**config.mk**
```make
export PLATFORM = asap7
export DESIGN_NAME = perceptron_trainer
export DESIGN_NICKNAME = d
export VERILOG_FILES = /design/src/rtl/fixed_point_pkg.sv /design/src/rtl/perceptron_trainer_pkg.sv /design/src/rtl/trainer_sample_mem.sv /design/src/rtl/perceptron_trainer.sv
export SDC_FILE = /design/constraint.sdc
export NUM_CORES = 1
export LEC_CHECK = 0
export ABC_CLOCK_PERIOD_IN_PS = 350
export BUFFER_PORTS_ARGS = -buffer_cell BUFx2_ASAP7_75t_R
export CAP_MARGIN = 20
export CORE_UTILIZATION = 59
export CORNER = BC
export CTS_CLUSTER_SIZE = 20
export DETAILED_ROUTE_END_ITERATION = 8
export PLACE_DENSITY = 0.79
export SLEW_MARGIN = 5
export SYNTH_ARGS = -nofsm -noshare
export SYNTH_HDL_FRONTEND = slang
export SYNTH_SLANG_ARGS = --single-unit
export TNS_END_PERCENT = 10
```
**constraint.sdc**
```tcl
# times in ps, capacitances in fF
create_clock -name clk -period 350 [get_ports clk]
set_clock_uncertainty 20 [all_clocks]
set_input_delay 35 -clock clk [delete_from_list [all_inputs] [get_ports clk]]
set_output_delay 35 -clock clk [all_outputs]
set_load 2 [all_outputs]
```
**src/rtl/fixed_point_pkg.sv**
```systemverilog
// Signed Q8.8 fixed-point type shared by the perceptron datapath and its trainer.
// Results that leave the representable range saturate instead of wrapping.
package FixedPoint;
  localparam int SFP_W    = 16;
  localparam int SFP_FRAC = 8;

  typedef logic signed [SFP_W-1:0] sfp;

  localparam sfp SFP_ONE = 16'sh0100;

  function automatic sfp sfp_sat(input logic signed [2*SFP_W-1:0] v);
    if (v > 32'sd32767)
      return 16'sh7fff;
    else if (v < -32'sd32768)
      return 16'sh8000;
    else
      return v[SFP_W-1:0];
  endfunction

  function automatic sfp sfp_add(input sfp a, input sfp b);
    logic signed [2*SFP_W-1:0] s;
    s = 32'(a) + 32'(b);
    return sfp_sat(s);
  endfunction

  // Round half up on the dropped fraction bits before saturating.
  function automatic sfp sfp_mul(input sfp a, input sfp b);
    logic signed [2*SFP_W-1:0] p;
    p = 32'(a) * 32'(b);
    return sfp_sat((p + 32'sd128) >>> SFP_FRAC);
  endfunction
endpackage

```
**src/rtl/perceptron_trainer_pkg.sv**
```systemverilog
// Trainer sequencing states and the counter-width helpers derived from memory depth.
package TrainerPkg;
  typedef enum logic [2:0] {
    ST_IDLE,
    ST_CLEAR,
    ST_TRAIN,
    ST_CHECK,
    ST_DONE
  } state_t;

  // Sample counts run 0..MAX_SAMPLES inclusive, hence the +1.
  function automatic int sample_w(input int max_samples);
    return $clog2(max_samples + 1);
  endfunction

  function automatic int index_w(input int max_samples);
    return (max_samples > 1) ? $clog2(max_samples) : 1;
  endfunction
endpackage

```
**src/rtl/trainer_sample_mem.sv**
```systemverilog
// Training-set storage: one synchronous write port, one asynchronous read port.
// Out-of-range addresses are dropped on write and read back as zero.
module trainer_sample_mem
  import FixedPoint::*;
  import TrainerPkg::*;
#(
  parameter int INPUT_UNITS = 2,
  parameter int MAX_SAMPLES = 16,
  parameter int AW          = 5
) (
  input  logic          clk,
  input  logic          wr_en,
  input  logic [AW-1:0] wr_addr,
  input  sfp            wr_values [INPUT_UNITS],
  input  sfp            wr_expected,
  input  logic [AW-1:0] rd_addr,
  output sfp            rd_values [INPUT_UNITS],
  output sfp            rd_expected
);
  localparam int IW = index_w(MAX_SAMPLES);

  sfp            mem_values   [MAX_SAMPLES][INPUT_UNITS];
  sfp            mem_expected [MAX_SAMPLES];
  logic          wr_ok, rd_ok;
  logic [IW-1:0] wr_idx, rd_idx;

  assign wr_ok  = wr_en && (32'(wr_addr) < MAX_SAMPLES);
  assign rd_ok  = 32'(rd_addr) < MAX_SAMPLES;
  assign wr_idx = wr_addr[IW-1:0];
  assign rd_idx = rd_addr[IW-1:0];

  always_ff @(posedge clk) begin
    if (wr_ok) begin
      mem_values[wr_idx]   <= wr_values;
      mem_expected[wr_idx] <= wr_expected;
    end
  end

  always_comb begin
    rd_expected = '0;
    for (int i = 0; i < INPUT_UNITS; i++) rd_values[i] = '0;
    if (rd_ok) begin
      rd_expected = mem_expected[rd_idx];
      rd_values   = mem_values[rd_idx];
    end
  end
endmodule

```
**src/rtl/perceptron_trainer.sv**
```systemverilog
// Sequences epochs of perceptron training over the stored samples until an
// error-free epoch (converged) or the epoch limit is reached.
module perceptron_trainer
  import FixedPoint::*;
  import TrainerPkg::*;
#(
  parameter int INPUT_UNITS = 2,
  parameter int MAX_SAMPLES = 16,
  parameter int EW          = 8,
  localparam int SW         = sample_w(MAX_SAMPLES)
) (
  input  logic          clk,
  input  logic          rst,
  input  logic          start,
  input  logic [SW-1:0] num_samples,
  input  logic [EW-1:0] max_epochs,
  input  sfp            learning_rate,
  input  logic          load_en,
  input  logic [SW-1:0] load_addr,
  input  sfp            load_values [INPUT_UNITS],
  input  sfp            load_expected,
  output logic          p_rst,
  output logic          p_training,
  output sfp            p_values [INPUT_UNITS],
  output sfp            p_expected,
  output sfp            p_learning_rate,
  input  sfp            p_prediction,
  output logic          busy,
  output logic          done,
  output logic          converged,
  output logic [EW-1:0] epoch_count,
  output logic [SW-1:0] error_count
);
  localparam logic [SW-1:0] S_ONE = {{(SW-1){1'b0}}, 1'b1};
  localparam logic [EW-1:0] E_ONE = {{(EW-1){1'b0}}, 1'b1};

  state_t        state, state_nx;
  logic [SW-1:0] idx, num_lat, err_cnt;
  logic [EW-1:0] max_lat, epoch_cnt, epoch_inc;
  sfp            rate_lat;
  logic          done_r, conv_r;
  logic          run_active, last_sample, mismatch, zero_run;

  trainer_sample_mem #(
    .INPUT_UNITS (INPUT_UNITS),
    .MAX_SAMPLES (MAX_SAMPLES),
    .AW          (SW)
  ) u_mem (
    .clk         (clk),
    .wr_en       (load_en && !run_active),
    .wr_addr     (load_addr),
    .wr_values   (load_values),
    .wr_expected (load_expected),
    .rd_addr     (idx),
    .rd_values   (p_values),
    .rd_expected (p_expected)
  );

  assign epoch_inc   = epoch_cnt + E_ONE;
  assign last_sample = (idx == num_lat - S_ONE);
  assign mismatch    = (p_prediction != p_expected);
  assign zero_run    = (num_samples == '0) || (max_epochs == '0);

  always_comb begin
    state_nx   = state;
    run_active = 1'b0;
    p_rst      = rst;
    p_training = 1'b0;
    case (state)
      ST_IDLE:  if (start) state_nx = zero_run ? ST_DONE : ST_CLEAR;
      ST_CLEAR: begin
        run_active = 1'b1;
        p_rst      = 1'b1;
        state_nx   = ST_TRAIN;
      end
      ST_TRAIN: begin
        run_active = 1'b1;
        p_training = !rst;
        if (last_sample) state_nx = ST_CHECK;
      end
      ST_CHECK: begin
        run_active = 1'b1;
        state_nx   = (err_cnt == '0 || epoch_inc == max_lat) ? ST_DONE : ST_TRAIN;
      end
      ST_DONE:  state_nx = ST_IDLE;
      default:  state_nx = ST_IDLE;
    endcase
  end

  always_ff @(posedge clk) begin
    if (rst) begin
      state     <= ST_IDLE;
      idx       <= '0;
      num_lat   <= '0;
      max_lat   <= '0;
      err_cnt   <= '0;
      epoch_cnt <= '0;
      done_r    <= 1'b0;
      conv_r    <= 1'b0;
    end else begin
      state <= state_nx;
      case (state)
        ST_IDLE: if (start) begin
          num_lat   <= num_samples;
          max_lat   <= max_epochs;
          err_cnt   <= '0;
          epoch_cnt <= '0;
          conv_r    <= 1'b0;
          done_r    <= zero_run;
        end
        ST_CLEAR: idx <= '0;
        ST_TRAIN: begin
          // Compares against the prediction made before this edge's weight update.
          if (mismatch) err_cnt <= err_cnt + S_ONE;
          idx <= idx + S_ONE;
        end
        ST_CHECK: begin
          epoch_cnt <= epoch_inc;
          if (err_cnt == '0) begin
            done_r <= 1'b1;
            conv_r <= 1'b1;
          end else if (epoch_inc == max_lat) begin
            done_r <= 1'b1;
          end else begin
            idx     <= '0;
            err_cnt <= '0;
          end
        end
        default: ;
      endcase
    end
  end

  // Rate is pure data: captured on start, never reset.
  always_ff @(posedge clk) begin
    if (state == ST_IDLE && start) rate_lat <= learning_rate;
  end

  assign busy            = run_active && !rst;
  assign done            = done_r;
  assign converged       = conv_r;
  assign epoch_count     = epoch_cnt;
  assign error_count     = err_cnt;
  assign p_learning_rate = rate_lat;
endmodule

```
Yosys cells after proc, flatten, opt, wreduce, memory -nomap -nowiden

Memories as Yosys holds them, arrays and structs flattened. A register that Yosys moved wholly into a read port is not among the register bits.
Index checks and enable logic that the tools add are counted.

Add/subtract/negate cells: 4
Magnitude comparators: 2
Equal/unequal tests: 13
Multiplexer cells: 31
Reductions and logical operators: 23

Operators with widths:

| operator            | number |
|---|---|
| $mux 32             | 1 |
| $pmux 5 s3          | 2 |
| $mux 5              | 4 |
| $mux 16             | 1 |
| $mux 4              | 4 |
| $ne 16x16->1        | 1 |
| $pmux 8 s2          | 1 |
| $mux 3              | 4 |
| $ne 2x2->1 const B  | 6 |
| $pmux 3 s4          | 1 |
| $add 5x1->5 const B | 2 |
| $logic_not 5->1     | 2 |
| $lt 5x5->1 const B  | 2 |
| $mux 1              | 10 |
| $reduce_and 3->1    | 3 |
| $add 8x1->8 const B | 1 |
| $eq 8x8->1          | 1 |
| $logic_not 8->1     | 1 |
| $mux 8              | 1 |
| $eq 3x2->1 const B  | 2 |
| $reduce_and 2->1    | 3 |
| $reduce_bool 3->1   | 2 |
| $eq 5x5->1          | 1 |
| $reduce_and 5->1    | 1 |
| 10 further kinds    | 16 |

Register bits after elaboration: 52
Memory bits (writable): 768
Output and inout port bits: 82
Memories kept: 2

Memories:

| name               | depth | bits a word | rd ports | clocked after memory_dff | wr ports | RTL line                 | RTL |
|---|---|---|---|---|---|---|---|
| u_mem.mem_values   | 16    | 32          | 1        | 1                        | 1        | trainer_sample_mem.sv:22 | `sfp mem_values [MAX_SAMPLES][INPUT_UNITS];` |
| u_mem.mem_expected | 16    | 16          | 1        | 1                        | 1        | trainer_sample_mem.sv:23 | `sfp mem_expected [MAX_SAMPLES];` |

Longest topological paths before layout

Gate-level depths: netlist of run 1.

Word-level depth: 8
Depth in mapped cells: 12
Depth with buffers taken out: 10

Modules after synthesis

Synthesis of run 1 repeated with hierarchy kept, for this count alone.

Cell total of the unflattened synthesis: 4,079
Area, all modules: 538.483 um2

By module, submodules not included:

| module             | times used | cells an instance | area an instance (um2) | seq. area each (um2) |
|---|---|---|---|---|
| trainer_sample_mem | 1          | 3,702             | 493.606                | 223.949 |
| perceptron_trainer | 1          | 377               | 44.877                 | 15.163 |

Worst setup path after synthesis of run 1

Ideal clock, no wire load.

Kind: register to register
Start: register with a tool-made name
End: register err_cnt[3] (netlist: error_count[3])
Library setup time: 9.2 ps
Data arrival time: 303.9 ps
Data required time: 320.8 ps
Setup slack: 16.9 ps
Stages on the path, launching flop included: 13
Clock period less this slack: 333.1 ps
Cells stage by stage: DFFHQNx1 > BUFx3 > BUFx3 > AND2x2 > AO21x1 > AO222x2 > AOI211x1 > NOR3x1 > OR4x1 > OR5x1 > OA31x2 > AND2x2 > AO32x1

RTL lines:

| element              | RTL line                  | RTL |
|---|---|---|
| end signal, assigned | perceptron_trainer.sv:114 | `if (mismatch) err_cnt <= err_cnt + S_ONE;` |
| end, declared        | perceptron_trainer.sv:38  | `logic [SW-1:0] idx, num_lat, err_cnt;` |

==> results of run 1 <==
-- layer usage --
layer  up-vias  routed length (µm)
M1       15300                   -
M2       21800                4850
M3        2714                6310
M4         215                1620
M5           0                 218
M6           0                   0
M7           -                   0
-- power by group --
part	switching (mW)	internal [mW]	leakage [nW]
logic	1.83	3.06	273
clock network	1.24	1.26	15.9
registers	0.884	5.68	120
-- flip-flops by register name (all words and copies together), names as in the netlist, named ones only --
| signal | cells |
|---|---|
| num_lat | 5 |
| error_count | 5 |
| state | 3 |
| converged | 1 |
| epoch_count | 8 |
| idx | 5 |
| p_learning_rate | 16 |
| done | 1 |
| u_mem.mem_expected | 256 |
| max_lat | 8 |
| u_mem.mem_values | 512 |
-- worst max-delay path, stage by stage (launching register included) --
cell and delay [ps]:
DFFHQNx3 53, BUFx3 18, BUFx8 26, OA21x2 48, OAI21x1 7, AND3x1 22, OA21x2 20, BUFx2 17
-- per-stage QoR --
step | hold WS [ps] | setup TNS, ps
floorplan | 18.6 | 0
global placement | 24.6 | -4.40
detailed placement | 24.6 | -6.91
CTS | 0.0893 | -1458
global route | 1.42 | -2738
finish | 6.26 | -2468
-- timing repair --
item / CTS / global route
endpoints found under the setup margin: 45 / 53
hold buffers: 362 / 0
setup buffers: 26 / 9
resized for setup: 62 / 48
pin swaps: 39 / 32
gates cloned: 12 / 6
hold endpoints to repair: 820 / 0
-- synth_stat cells (3+ instances only) --
| cell | n | area [µm²] |
|---|---|---|
| DFFHQNx1 | 824 | 240 |
| NOR3x1 | 3 | 0.481 |
| AOI211x1 | 8 | 1.40 |
| OR2x2 | 13 | 1.14 |
| OR4x1 | 10 | 1.02 |
| AO22x1 | 13 | 1.71 |
| AND4x1 | 3 | 0.306 |
| AOI21x1 | 19 | 2.22 |
| XOR2x2 | 7 | 1.12 |
| INVx1 | 120 | 5.25 |
| AND5x1 | 6 | 0.700 |
| OAI22x1 | 7 | 1.02 |
| NOR2x1 | 787 | 68.8 |
| AO221x1 | 10 | 1.46 |
| NAND2x1 | 94 | 8.22 |
| AND3x1 | 47 | 4.11 |
| AO21x1 | 1137 | 99.5 |
| AO32x1 | 4 | 0.467 |
| OA211x2 | 139 | 16.2 |
| OA21x2 | 113 | 11.5 |
| BUFx3 | 9 | 0.787 |
| XNOR2x2 | 11 | 1.76 |
| AO222x2 | 19 | 3.32 |
| OR5x1 | 5 | 0.583 |
| OAI21x1 | 136 | 15.9 |
| BUFx2 | 384 | 28.0 |
| AND2x2 | 340 | 29.7 |
| OR3x1 | 24 | 2.10 |
-- worst max-delay path by stage --
stage	depth (start not counted)	slack, ps	endpoint
after floorplan	12	17	error_count[3]$_SDFFE_PP0P_
after global placement	12	-2	error_count[3]$_SDFFE_PP0P_
after detailed placement	12	-2	error_count[4]$_SDFFE_PP0P_
after CTS	10	-34	p_values[22]
after global routing	7	-90	p_values[2]
final	7	-92	p_values[4]
-- kinds of logic (layout without fill, tap and decap cells) --
group	Yosys count	count (layout)
buffers and inverters	516	955
AOI/OAI and AO/OA	1610	1610
and+or+nand+nor	1334	1334
DFF	824	824
xor gates and xnor gates	18	18
-- layout make-up --
| class | instances | area, µm² | area share, % |
|---|---|---|---|
| clock buffer | 60 | 15.6 | 2.52 |
| clock inverter | 3 | 0.875 | 0.141 |
| inverter | 122 | 5.54 | 0.894 |
| multi-input combinational | 2962 | 279 | 45.0 |
| sequential | 824 | 240 | 38.8 |
| tap | 281 | 8.19 | 1.32 |
| timing repair buffer | 770 | 70.1 | 11.3 |
==> results_dict.tcl, run 1 <==
set metrics [dict create \
    arrival_ps 387 \
    gr-usage-m2_pct 35.0 \
    instances_no_fill 5022 \
    cts_tree "built" \
    clockBufferDepth 3 \
    avgSynthCellArea_um2 0.128 \
    r2r_cells 14 \
    rows 112 \
    rrSetupSlack_ps -32 \
    setup_viol 53 \
    netlist_instances 4302 \
    outcome "finished with violations" \
    path_class "register to output pin" \
    hold_start "p_prediction[1]" \
    synth_fa_ha_area_share_pct 0 \
    die-height_um 32.6 \
    grt-busiest-layer "M2" \
    wire_per_inst_um 2.59 \
    violations "slew limit, setup timing" \
    dp_cells 4544 \
    grt_first_pass_wirelength_um 19600 \
    rr_endpoint "error_count[2]$_SDFFE_PP0P_" \
    routed_wl_um 13000 \
    synth_xor_area_share_pct 0.524 \
    holdPathEnd "error_count[4]$_SDFFE_PP0P_" \
    initial_utilization_pct 59.7 \
    yosysSeqAreaShare_pct 43.6 \
    place_hpwl_um 7430 \
    ir_drop_mv 7.22 \
    leakagePower_nw 409 \
    fmax_mhz 2260 \
    slew_violations 18 \
    synth_compound_area_share_pct 28.3 \
    holdPathStages 6 \
    finalCoreUtilization_pct 67.1 \
    tightest_slew_ps 334 \
    vias 40000 \
    dpl_cell_area_um2 565 \
    final_antenna_net_count 0 \
    fillers 4473 \
    mostFrequentLayoutCell "AO21x1" \
    numPortBuffers 183 \
    grt_pass1_vias 35600 \
    clk_latency_ps 83 \
    cp.required_ps 295 \
    drc 0 \
    io-pin-count 184 \
    powerDensity_mw_per_mm2 22500 \
    rsz0062_at_grt "true" \
    design_area_um2 619 \
    synth_comb_area_leader "compound AO/OA/AOI/OAI gates" \
    die-area_mm2 0.00106 \
    yosys.area_share.simple_pct 21.4 \
    maxCapViolations 0 \
    slew_headroom_pct -4.35 \
    hold_viol_final 0 \
    track_usage_pct 14.1 \
    worst-path-max-fanout 64 \
    synth-seq-cells 824 \
    gp_congestion 0.584 \
    fin_crit_sh_pct 126 \
    htreeDepth 2 \
    clock-sinks 824 \
    hold_path.class "input port to register" \
    async_flop_share_pct 0 \
    via_per_inst 7.96 \
    m3_usage_pct 29.2 \
    synth_nets 4404 \
    start_kind "register" \
    yosys_warnings 1 \
    drtIter0Drc 1023 \
    drt_pass1_iterations 4 \
    synth-main-ff-cell "DFFHQNx1" \
    mostFrequentLayoutCells "AO21x1, DFFHQNx1, NOR2x1" \
    grt_max_degree 82 \
    synth.cell_area_um2 551 \
    grt-ovfl-total 0 \
    power.total_mw 14.0 \
    die_w_um 32.6 \
    layout-area-overhead-vs-synth_pct 12.5 \
    synth_cell_types 36 \
    grt_util_m4_pct 2.62 \
    pre_cts_ws_ps -2.43 \
    fin_crit_ps 442 \
    nets 4829 \
    numCtsBuffers 47 \
    path_clk_slew_ps 14 \
    core_um2 923 \
    n_antenna_cell 0 \
    setup_ws_ps -92.5 \
    layout-drive-gt1-share_pct 31.6 \
    critPathCaptureType "output pin" \
    ctsRootBufferMaster "BUFx8" \
]
(Power assumes the default switching activity.)
==> inputs of run 2 (changes only) <==
Settings changed: HOLD_SLACK_MARGIN from default to 15.0.
==> results_dict.tcl, run 2 (same netlist as run 1, synthesis figures left out) <==
set metrics [dict create \
    ir_drop_mv 7.09 \
    fin_crit_sh_pct 127 \
    n_antenna_cell 0 \
    cp.required_ps 295 \
    die-area_mm2 0.00106 \
    grt_first_pass_wirelength_um 19900 \
    numCtsBuffers 47 \
    critPathMaxStageDelay_ps 53 \
    track_usage_pct 14.4 \
    path_clk_slew_ps 14 \
    m2_length_um 4870 \
    drtIter0Drc 1040 \
    wl_m4_um 1630 \
    cts_tree "built" \
    routed_wl_um 13200 \
    dpl_cell_area_um2 565 \
    start_kind "register" \
    hold_path.class "input port to register" \
    dp_cells 4544 \
    fillers 4388 \
    path_cells "BUFx3 -> BUFx6f -> OA21x2 -> OAI21x1 -> AND3x1 -> OA21x2 -> BUFx3" \
    rows 112 \
    ctsRootBufferMaster "BUFx8" \
    slew_headroom_pct -8.42 \
    fin_crit_ps 445 \
    arrival_ps 390 \
    hold_viol_final 0 \
    regMostFlops "u_mem.mem_values" \
    leakagePower_nw 414 \
    nets 4940 \
    pre_cts_ws_ps -2.43 \
    core_um2 923 \
    grt_max_degree 82 \
    cpMaxStageDelayCell "DFFHQNx3" \
    design_area_um2 627 \
    p_int_mw 10.0 \
    initial_utilization_pct 59.7 \
    critPathCaptureType "output pin" \
    wl_m3_um 6470 \
    rsz0062_at_grt "true" \
    drt_pass1_iterations 4 \
    wire_per_inst_um 2.57 \
    slew_violations 20 \
    p_sw_mw 3.97 \
    power.total_mw 14.0 \
    clock-sinks 824 \
    maxCapViolations 0 \
    crit_family "compound AO/OA/AOI/OAI gates" \
    crit_buf_inv 3 \
    setup_ws_ps -94.7 \
    grt-ovfl-total 0 \
    die-height_um 32.6 \
    layout-drive-gt1-share_pct 33.1 \
    clockBufferDepth 3 \
    place_hpwl_um 7430 \
    path_class "register to output pin" \
    numPortBuffers 183 \
    io-pin-count 184 \
    largest_reg_flops 512 \
    worst-path-max-fanout 64 \
    powerDensity_mw_per_mm2 22300 \
    rrSetupSlack_ps -34 \
    outcome "finished with violations" \
    drc 0 \
    layout-area-overhead-vs-synth_pct 13.9 \
    instances_no_fill 5133 \
    mostFrequentLayoutCells "AO21x1, DFFHQNx1, NOR2x1" \
    fmax_mhz 2250 \
    gp_congestion 0.584 \
    mostFrequentLayoutCell "AO21x1" \
    vias 40600 \
    final_antenna_net_count 0 \
    seqPwrFrac_pct 46.9 \
    clk_latency_ps 84 \
    die_w_um 32.6 \
    hold_ws_ps 20.6 \
    clkPwrFrac_pct 17.9 \
    via_per_inst 7.91 \
    tightest_slew_ps 347 \
    grt_pass1_vias 36200 \
    sw_frac_of_total_pct 28.4 \
    violations "slew limit, setup timing" \
    htreeDepth 2 \
    power_frac_comb_pct 35.2 \
    setup_viol 53 \
]
[run 2: cell count changes in the layout (fill, tap and decap cells not counted), moves of 3 or more]
| cell | change |
|---|---|
| BUFx2 | +111 |
| AND2x4 | -3 |
| AND2x2 | +3 |
| BUFx6f | +4 |
[run 2: final timing paths]
path,cells after the start,start,to
hold / removal,6,load_expected[7],u_mem.mem_expected[7][7]$_DFFE_PP_
setup / recovery,7,register,p_values[2]
hold reg to reg,2,u_mem.mem_values[4][5]$_DFFE_PP_,u_mem.mem_values[4][5]$_DFFE_PP_
setup reg to reg,14,register,error_count[1]$_SDFFE_PP0P_
[run 2: power by group through the flow]
stage	Sequential, mW	Clock [mW]	Combinational (mW)
CTS	6.55	2.50	4.80
finish	6.57	2.50	4.92
floorplan	6.56	0	4.00
detailed placement	6.65	0	4.46
global placement	6.66	0	4.42
global route	6.62	2.59	5.11
[run 2: final cells by class]
| type | instances | area, µm² | share of cell area, % |
|---|---|---|---|
| inverter | 122 | 5.54 | 0.883 |
| clock buffer | 60 | 15.6 | 2.48 |
| tap | 281 | 8.19 | 1.31 |
| clock inverter | 3 | 0.875 | 0.139 |
| multi-input combinational | 2962 | 279 | 44.4 |
| sequential | 824 | 240 | 38.3 |
| timing repair buffer | 881 | 78.1 | 12.4 |
[run 2: what timing repair did]
item	in CTS	in global routing
pin swaps	39	30
hold buffers	474	0
endpoints found under the setup margin	45	53
resized for setup	62	46
setup buffers	26	8
endpoints found under the hold margin	821	0
gates cloned	12	6
[run 2: stage by stage]
stage          setup TNS, ps  util, %
6_report               -2322     68.0
5_1_grt                -2668     68.0
4_1_cts                -1458     67.5
3_5_place_dp           -6.91     61.3
3_3_place_gp           -4.40     61.3
2_1_floorplan              0        -
[run 2: layer usage]
metal  track usage [%]  vias up  part of all wire (%)
M3                29.9     2804                    49
M6                   0        0                     0
M2                35.5    22100                    37
M1                   -    15500                     -
M7                   0        -                     0
M4                2.57      230                    12
M5                1.70        0                   1.6
[run 2: worst register-to-register path, stage by stage, from the launching register on]
cell and delay (ps):
DFFHQNx3 53, BUFx12f 19, BUFx6f 16, BUFx6f 15
BUFx3 23, AND2x2 15, AO21x1 15, AO222x2 30
OR2x2 19, AND3x1 13, OR4x1 27, OR5x1 35
OA31x2 30, AND2x2 26, AO32x1 21
==> inputs of run 3 (changes only) <==
Settings changed: CORE_ASPECT_RATIO from default to 1.25.
==> results_dict.tcl, run 3 (same netlist as run 1, synthesis figures left out) <==
set metrics [dict create \
    mostFrequentLayoutCell "AO21x1" \
    ctsRootBufferMaster "BUFx8" \
    die-area_mm2 0.00106 \
    path_clk_slew_ps 14 \
    path_class "register to output pin" \
    grt_max_degree 132 \
    drtIter0Drc 984 \
    wire_per_inst_um 2.62 \
    track_usage_pct 14.7 \
    fillers 4441 \
    hold_viol_final 0 \
    grt-ovfl-total 0 \
    fmax_mhz 2480 \
    maxCapViolations 0 \
    largest_reg_flops 512 \
    ir_drop_mv 12.8 \
    slew_violations 0 \
    rsz0062_at_grt "true" \
    gp_congestion 0.578 \
    n_antenna_cell 0 \
    holdPathStages 6 \
    rows 126 \
    ff_latch_area_um2 240 \
    dp_cells 4553 \
    layout-drive-gt1-share_pct 33.1 \
    multiInputGateArea_um2 278 \
    grt_first_pass_wirelength_um 20100 \
    grt_pass1_vias 36900 \
    final_antenna_net_count 0 \
    crit_path_frequent_cell "BUFx12f" \
    layout-area-overhead-vs-synth_pct 14.2 \
    mostFrequentLayoutCells "AO21x1, DFFHQNx1, NOR2x1" \
    holdPathEnd "u_mem.mem_values[0][17]$_DFFE_PP_" \
    routed_wl_um 13500 \
    drt_pass1_iterations 4 \
    path_cells "BUFx3 -> BUFx12f -> BUFx12f -> AND2x2 -> AO21x1 -> OAI21x1 -> OA211x2 -> OA21x2 -> BUFx2" \
    setup_ws_ps -53.6 \
    htreeDepth 2 \
    start_kind "register" \
    tightest_slew_ps 170 \
    critPathMaxStageDelay_ps 56 \
    rr_endpoint "error_count[2]$_SDFFE_PP0P_" \
    via_per_inst 7.91 \
    tns_ps -1759 \
    worst-path-max-fanout 51 \
    numCtsBuffers 47 \
    core_um2 928 \
    power.total_mw 14.0 \
    cts_tree "built" \
    die_w_um 29.3 \
    rrSetupSlack_ps -53 \
    hold_start "load_values[17]" \
    hold_path.class "input port to register" \
    finalCoreUtilization_pct 67.8 \
    fin_crit_sh_pct 115 \
    clk_latency_ps 80 \
    place_hpwl_um 7520 \
    regMostFlops "u_mem.mem_values" \
    vias 40900 \
    setup_viol 53 \
    fin_crit_ps 404 \
    clockBufferDepth 3 \
    leakagePower_nw 413 \
    powerDensity_mw_per_mm2 22300 \
    die-height_um 36.2 \
    io-pin-count 184 \
    cpMaxStageDelayCell "DFFHQNx3" \
    critPathCaptureType "output pin" \
    outcome "finished with violations" \
    slew_headroom_pct 46.8 \
    clock-sinks 824 \
    drc 0 \
    r2r_cells 13 \
    nets 4934 \
    instances_no_fill 5163 \
    arrival_ps 349 \
    violations "setup timing" \
    cp.required_ps 295 \
    initial_utilization_pct 59.4 \
    numPortBuffers 183 \
]
==> run 3: cell types whose count changed in the layout (fill, tap and decap cells not counted), moves of 3 or more <==
cell / change
BUFx16f: -3
BUFx3: -30
BUFx12f: +12
AND2x2: +9
BUFx6f: +5
AND2x4: -9
BUFx2: +11
==> run 3: critical path, delay by kind of cell, from the launching register on <==
kind | cells | cell delay (ps)
flip-flops | 1 | 56
AO/OA/AOI/OAI | 4 | 67
buffers and inverters | 4 | 86
AND/OR/NAND/NOR | 1 | 20
==> run 3: final cells by class <==
cell class / instances / share of cell area [%]
Tap cell: 316 / 1.47
Inverter: 122 / 0.881
Timing Repair Buffer: 875 / 12.6
Multi-Input combinational cell: 2962 / 44.2
Clock inverter: 3 / 0.139
Clock buffer: 61 / 2.49
Sequential cell: 824 / 38.2
==> run 3: metrics by stage <==
stage | area [µm²] | hold WS [ps] | setup slack, ps
3_5_place_dp | 564 | 24.6 | -13.7
3_3_place_gp | 564 | 24.8 | -10.4
2_1_floorplan | 551 | 18.6 | 16.9
5_1_grt | 629 | 16.6 | -67.2
4_1_cts | 625 | 15.3 | -34.3
6_report | 629 | 20.1 | -53.6
==> run 3: worst max path at each step <==
| stage | startpoint | end | depth (start not counted) |
|---|---|---|---|
| floorplan | register | error_count[3]$_SDFFE_PP0P_ | 12 |
| global placement | register | error_count[1]$_SDFFE_PP0P_ | 13 |
| detailed placement | register | error_count[1]$_SDFFE_PP0P_ | 13 |
| CTS | register | p_values[7] | 11 |
| global route | register | p_values[0] | 10 |
| finish | register | p_values[28] | 9 |
==> run 3: timing repair <==
| item | 4_1_cts | 5_1_grt |
|---|---|---|
| gates resized for setup | 128 | 20 |
| setup buffers | 15 | 15 |
| setup endpoints to repair | 52 | 53 |
| pin swaps | 45 | 34 |
| gates cloned | 21 | 6 |
| hold buffers | 490 | 0 |
| hold endpoints to repair | 824 | 0 |
==> run 3: power breakdown <==
group,switching (mW),leakage [nW],internal (mW)
Combinational,1.87,277,3.09
Clock,1.25,15.9,1.26
Sequential,0.877,120,5.68
==> run 3: per-layer routing <==
layer  wire (µm)  GRT usage, %
M5           418          3.09
M4          1520          2.34
M3          7010          32.5
M7             7        0.0731
M6             1        0.0117
M2          4560          32.9
